`config.mk`:
```
export PLATFORM = ihp-sg13g2
export DESIGN_NAME = data_memory_arbiter
export DESIGN_NICKNAME = d
export VERILOG_FILES = /design/src/rtl/data_memory_arb_pkg.sv /design/src/rtl/rr_arbiter2.sv /design/src/rtl/data_memory_arbiter.sv
export SDC_FILE = /design/constraint.sdc
export NUM_CORES = 1
export LEC_CHECK = 0
export CORE_MARGIN = 22
export CORE_UTILIZATION = 30
export DETAILED_ROUTE_END_ITERATION = 10
export DONT_BUFFER_PORTS = 1
export PLACE_DENSITY = 0.47
export SLEW_MARGIN = 20
export SYNTH_ARGS = -nofsm -noshare
export SYNTH_HDL_FRONTEND = slang
export SYNTH_SLANG_ARGS = --single-unit
```
`constraint.sdc`:
```
create_clock -name clock -period 1.5 [get_ports clock]
set_input_delay 0.375 -clock clock [delete_from_list [all_inputs] [get_ports clock]]
set_output_delay 0.375 -clock clock [all_outputs]
set_load 0.03 [all_outputs]
```
`src/rtl/data_memory_arb_pkg.sv`:
```
// Shared constants for the DataMemory arbiter: FSM state codes and requester indices.
package data_memory_arb_pkg;

    localparam logic [1:0] IDLE   = 2'd0;
    localparam logic [1:0] ACCESS = 2'd1;
    localparam logic [1:0] RESP   = 2'd2;

    localparam int unsigned REQ_CPU    = 0;
    localparam int unsigned REQ_LOADER = 1;

endpackage

```
`src/rtl/rr_arbiter2.sv`:
```
// Two-way combinational arbiter: round-robin on a tie unless fixed_prio, which favours requester 0.
module rr_arbiter2 (
    input  logic [1:0] req,
    input  logic       last_win,
    input  logic       fixed_prio,
    output logic [1:0] win
);

    always_comb begin
        win = req;
        // last_win is the index of the previous winner, so a tie goes to the other one
        if (req == 2'b11) begin
            win = (fixed_prio || last_win) ? 2'b01 : 2'b10;
        end
    end

endmodule

```
`src/rtl/data_memory_arbiter.sv`:
```
// Shares the single-port DataMemory between the CPU and loader ports, one 3-cycle transaction
// at a time, and traps out-of-range word addresses.
module data_memory_arbiter
    import data_memory_arb_pkg::*;
#(
    parameter int unsigned DATA_W     = 32,
    parameter int unsigned ADDR_W     = 32,
    parameter int unsigned DEPTH      = 32,
    parameter bit          FIXED_PRIO = 1'b0
) (
    input  logic                     clock,
    input  logic                     reset_n,
    input  logic [1:0]               req,
    input  logic [1:0]               we,
    input  logic signed [ADDR_W-1:0] addr0,
    input  logic signed [ADDR_W-1:0] addr1,
    input  logic [DATA_W-1:0]        wdata0,
    input  logic [DATA_W-1:0]        wdata1,
    output logic [1:0]               gnt,
    output logic [1:0]               done,
    output logic [DATA_W-1:0]        rdata,
    output logic                     err,
    output logic signed [ADDR_W-1:0] mem_address,
    output logic [DATA_W-1:0]        mem_write_data,
    output logic                     mem_write_en,
    input  logic [DATA_W-1:0]        mem_read_data
);

    localparam logic signed [ADDR_W-1:0] MAX_IDX = ADDR_W'(DEPTH - 1);

    logic [1:0]               state_q, state_d;
    logic                     last_win_q;
    logic [1:0]               win_q;
    logic                     we_q;
    logic signed [ADDR_W-1:0] addr_q;
    logic [DATA_W-1:0]        wdata_q;
    logic [DATA_W-1:0]        rdata_q;
    logic                     err_q;
    logic [1:0]               win;
    logic                     pick_loader;
    logic                     in_range;

    rr_arbiter2 u_arb (
        .req        (req),
        .last_win   (last_win_q),
        .fixed_prio (FIXED_PRIO),
        .win        (win)
    );

    assign pick_loader = win[REQ_LOADER];
    // Sign bit clear means non-negative; the upper bound is a signed compare
    assign in_range    = !addr_q[ADDR_W-1] && (addr_q <= MAX_IDX);

    always_comb begin
        state_d = state_q;
        case (state_q)
            IDLE:    if (|req) state_d = ACCESS;
            ACCESS:  state_d = RESP;
            default: state_d = IDLE;
        endcase
    end

    always_ff @(posedge clock or negedge reset_n) begin
        if (!reset_n) begin
            state_q    <= IDLE;
            last_win_q <= 1'b1;
            win_q      <= 2'b00;
            we_q       <= 1'b0;
            addr_q     <= '0;
            wdata_q    <= '0;
            rdata_q    <= '0;
            err_q      <= 1'b0;
        end else begin
            state_q <= state_d;
            if (state_q == IDLE && |req) begin
                win_q   <= win;
                we_q    <= pick_loader ? we[REQ_LOADER] : we[REQ_CPU];
                addr_q  <= pick_loader ? addr1 : addr0;
                wdata_q <= pick_loader ? wdata1 : wdata0;
            end
            if (state_q == ACCESS) begin
                rdata_q    <= (!we_q && in_range) ? mem_read_data : '0;
                err_q      <= !in_range;
                last_win_q <= win_q[REQ_LOADER];
            end
        end
    end

    assign gnt            = (state_q == ACCESS) ? win_q : 2'b00;
    assign done           = (state_q == RESP) ? win_q : 2'b00;
    assign rdata          = rdata_q;
    assign err            = err_q;
    assign mem_address    = addr_q;
    assign mem_write_data = wdata_q;
    assign mem_write_en   = (state_q == ACCESS) && we_q && in_range;

endmodule

```
Word level (Yosys, flattened, before mapping)
Cells that the tools add are included.
{ "word_totals": {"latchBits": 0, "romBits": 0, "n_memories": 0, "elab_cells": 33, "ff_bits": 103, "output_inout_bits": 102, "ram_bits": 0} }
{ "classes": {"shifts": 0, "div": 0, "multipliers": 0, "n_addsub": 0, "order_cmp": 1, "n_mux": 10, "n_bitwise": 0, "n_eq_ne": 4, "reduce_logical": 10} }
{ "op_table": {"columns": ["cell", "n"], "rows": [
  ["$mux W32", 3],
  ["$le A32 B6 Y1 const B", 1],
  ["$mux W2", 5],
  ["$logic_and A1 B1 Y1", 5],
  ["$eq A2 B2 Y1 const B", 2],
  ["$pmux W2 S2", 1],
  ["$logic_not A1 Y1", 3],
  ["$eq A2 B1 Y1 const B", 1],
  ["$logic_not A2 Y1", 1],
  ["$ne A2 B1 Y1 const B", 1],
  ["$reduce_or A2 Y1", 1],
  ["$mux W1", 1]
]} }

Depth between registers and ports, before layout
{ "logic_depth": {"ltp_word": 4, "depth_mapped": 7, "ltp_nobuf": 5} }

Modules after synthesis
From an unflattened synthesis, not the netlist that was laid out.
{ "hier_totals": {"hier_cells": 498, "hier_area_um2": 8680.1} }
{ "by_module_without_submodules": {"columns": ["module", "cells_per_inst", "instances", "seq_area_each_um2", "area_per_inst_um2"], "rows": [
  ["data_memory_arbiter", 493, 1, 5045.8, 8640.2],
  ["rr_arbiter2", 5, 1, 0.0, 39.9]
]} }

Least setup slack after synthesis
OpenSTA, ideal clock, no wires.
{ "synth_timing": {"path_kind": "input-to-reg", "start": "in req[0]", "end": "reg addr_q[27], in the netlist mem_address[27]", "arrival_time_ns": 1.160, "path_stages": 7, "slack_ns": 0.216, "setup_time_ns": 0.124, "required_ns": 1.376, "cell_sequence": "inv_1 o21ai_1 buf_1 buf_2 buf_2 mux2_1 mux2_2"} }
{ "synth_between": {"elab_chain_len": 3, "word_cells_on_any_way": 5, "classes_between": "eq/ne: 1; mux: 2; reduce/logical: 2"} }
{ "synth_lines": {"columns": ["element", "line", "source"], "rows": [
  ["start, declared", "data_memory_arbiter.sv:13", "input logic [1:0] req,"],
  ["$eq A2 B2 Y1", "rr_arbiter2.sv:12", "if (req == 2'b11) begin"],
  ["$mux W2", "rr_arbiter2.sv:12", null],
  ["$mux W32", "data_memory_arbiter.sv:78", "addr_q <= pick_loader ? addr1 : addr0;"],
  ["end signal, assigned", "data_memory_arbiter.sv:78", null],
  ["end, declared", "data_memory_arbiter.sv:35", "logic signed [ADDR_W-1:0] addr_q;"]
]} }
Several ways; a longest one is shown, not always the timed one.
A chain may end at the register's enable or synchronous reset.

Worst setup path in the final report
{ "layout_timing": {"start": "reg addr_q[31], in the netlist mem_address[31]", "end": "out mem_write_en"} }
{ "layout_between": {"elab_chain_len": 3, "word_cells_on_any_way": 4, "classes_between": "order compare: 1; reduce/logical: 3"} }
{ "layout_lines": {"columns": ["element", "line", "source"], "rows": [
  ["$le A32 B6 Y1 or $logic_not A1 Y1 (tied branches)", "data_memory_arbiter.sv:52", "assign in_range = !addr_q[ADDR_W-1] && (addr_q <= MAX_IDX);"],
  ["$logic_and A1 B1 Y1 *", "data_memory_arbiter.sv:52", null],
  ["$logic_and A1 B1 Y1 *", "data_memory_arbiter.sv:95", "assign mem_write_en = (state_q == ACCESS) && we_q && in_range;"],
  ["end, declared", "data_memory_arbiter.sv:25", "output logic mem_write_en,"]
]} }
Mark *: on every way between the ends. The rest lies on a longest branch, timed or not.

==> metrics <==
clock buffer count from CTS=17; NetSw=2.904 mW; Avg Cell Area, Syn=24.64 um2; HPWL after DPL=16560 um; top cell type's share of synthesized area=58.18%; initial antenna violation count=0; wire per inst=48.25 um; Sequential Power Share=54.7%; YS warnings=1; Tap Count=0; Final ANT Viol Nets=0; FP Rows=44; Clock Skew=0.008678 ns; fin worst setup slack=-0.04239 ns; Avg Vias per Cell=6.768; post-synthesis cell area=0.008673 mm2; Max Cap Viol=0; Static Leakage=1217 nW; synth cell count leaders=130 x mux2_1, 103 x dfrbpq_1, 37 x and2_1; Reg-to-Reg Start=mem_address[31]; die area=0.04581 mm2; Antenna diodes=0; die width=214.0 um; Syn-to-layout area delta=14.98%; number of synthesized register bits=103; clock tree buffer depth=2; max-fanout violation count=1; CTS sink cnt=103; Gate power share=22.8%; reg-to-reg endpoint=rdata[14]; share of cells above drive strength 1=12.29%; All-Layer GR Usage=5.944%; Worst Hold Class=input pin to async pin; Max Clock Freq=0.6483 GHz; clock share of power=22.5%; Initial Util=30.69%; Tcrit/Tclk final=102.8%; biggest area consumer among synthesized cells=dfrbpq_1; H-tree levels=4; Reg clk slew, reported paths=0.03 ns; residual DRC count=0; Synth area leaders=dfrbpq_1 58%, mux2_1 27%, a21o_1 4.7%; Setup crit start kind=flip-flop; Cells after DPL=392; total wire length=20410 um; CP peak stage delay=0.20 ns; Int Power=7.895 mW; outcome=finished with violations; Worst Path Arrival=1.17 ns; Power Dens Cells=1083 mW/mm2; sw frac=26.89%; total chip power=10.80 mW; worst-path fanout max=2; final std cells w/o fill=423; Max Slew Vio Count=0; Slowest cell on crit path=nand4_1; Top Ports=268; Core Region=0.02826 mm2; Syn Inst Count=352; gpl congestion=0.6241; Skew-Pair Late Insertion Delay=0.30 ns; RSZ-0062 raised after global routing=true; Least-Margin Pin Slew=0.2266 ns; final hold violations=0; largest net degree at the start of global routing=104; sequential area share after synthesis=58.18%; Post-Place Setup Slack=0.1021 ns; Buffers on Ports=0; failing checks=max-fanout violations, negative setup slack; endpoints failing setup=1; Yosys cell types=21; commonest register cell after synthesis=dfrbpq_1; first-pass GRT wire length=28610 um; DR vias=2863; CP cell instances=nor4_2, nand4_1, nor3_2, and2_2; most common cell in the netlist=mux2_1; global route overflow=0; TritonCTS clock tree=done; Pre-Repair DR Iteration Count=4; R2R setup slack=0.11 ns; Clock Root Buffer=buf_8; Syn Nets=518; die height=214.0 um; post-route minimum period=1.542 ns; capture point of the worst path=mem_write_en; worst-case reg-to-reg path depth=9; 1st-iter DRT viols=100; worst vdd ir=0.01151 V; Nets=582; crit path from=mem_address[31]; type of the worst setup path=flip-flop to primary output; vias in the first global route=3318; CP Capture Type=primary output; critical path required time=1.12 ns; max_slew headroom=90.96%
==> per-layer routing <==
layer	global-route usage, %	part of all wire, %	wire (um)
Metal2	13.10	49	10030
Metal3	10.87	51	10350
Metal4	0	0.15	31
Metal5	0	0	0
==> worst max-delay path, delay by kind of cell (launching register included) <==
kind | cells | cell delay (ns)
and+or+nand+nor | 4 | 0.69
DFF | 1 | 0.18
==> stage by stage <==
stage	cell area, um2	hold WS (ns)	util [%]	TNS, ns
6_report	9972	0.1860	35.29	-0.04239
5_1_grt	9972	0.1481	35.29	-0.1181
4_1_cts	9921	0.1499	35.11	-0.06349
3_5_place_dp	9070	0.2871	32.09	0
3_3_place_gp	9070	0.2847	32.09	0
2_1_floorplan	8673	0.2705	-	0
==> worst min-delay path by stage <==
| stage | endpoint | slack (ns) | depth (start not counted) |
|---|---|---|---|
| 2_1_floorplan | win_q[1] | 0.27 | 2 |
| 3_3_place_gp | last_win_q | 0.28 | 2 |
| 3_5_place_dp | last_win_q | 0.29 | 2 |
| 4_1_cts | rdata[15] | 0.15 | 1 |
| 5_1_grt | rdata[4] | 0.15 | 1 |
| 6_report | mem_address[26] | 0.19 | 0 |
==> kinds of logic (layout without fill, tap and decap cells) <==
family                 Yosys count  count (layout)  share of synthesized area [%]
muxes                          131             131                          27.43
and+or+nand+nor                 55              55                          6.360
buffers and inverters           27              98                          2.929
DFF                            103             103                          58.18
AOI/OAI and AO/OA               36              36                          5.105
==> cells in the final DEF, fill, tap and decap left out, types with 5 or more instances in the layout <==
cell type / Yosys / routed
mux2_1: 130 / 130
buf_1: 10 / 43
a21o_1: 32 / 32
inv_1: 4 / 13
buf_16: 0 / 17
dfrbpq_1: 103 / 102
buf_8: 3 / 9
and2_1: 37 / 36
nor4_2: 4 / 5
buf_2: 9 / 11
==> cell type report <==
class                           instances  area, um2
Sequential cell                       103       5048
Multi-Input combinational cell        222       3393
Clock buffer                           17      749.3
Timing Repair Buffer                   67      704.0
Fill cell                            1733      18290
Inverter                                5      29.03
Clock inverter                          9      48.99
==> sequential cells by signal, indices dropped and copies added (netlist names) <==
register and cells:
last_win_q 1, err 1, rdata 32, we_q 1, mem_write_data 32, win_q 2
state_q 2, mem_address 32
==> power groups by stage <==
stage               logic [mW]  clock network, mW  registers [mW]
floorplan                 1.46                  0            6.15
global placement          2.51                  0            5.97
detailed placement        2.51                  0            5.96
CTS                       2.51               2.49            5.94
global route              2.68               2.59            6.01
finish                    2.46               2.43            5.91
==> timing repair <==
action,4_1_cts,5_1_grt
gates resized for setup,5,5
pin swaps,4,5
endpoints found under the setup margin,1,27
setup buffers,4,3
hold buffers,0,0
endpoints found under the hold margin,0,0
No activity file was read; power rests on OpenSTA's default activity.
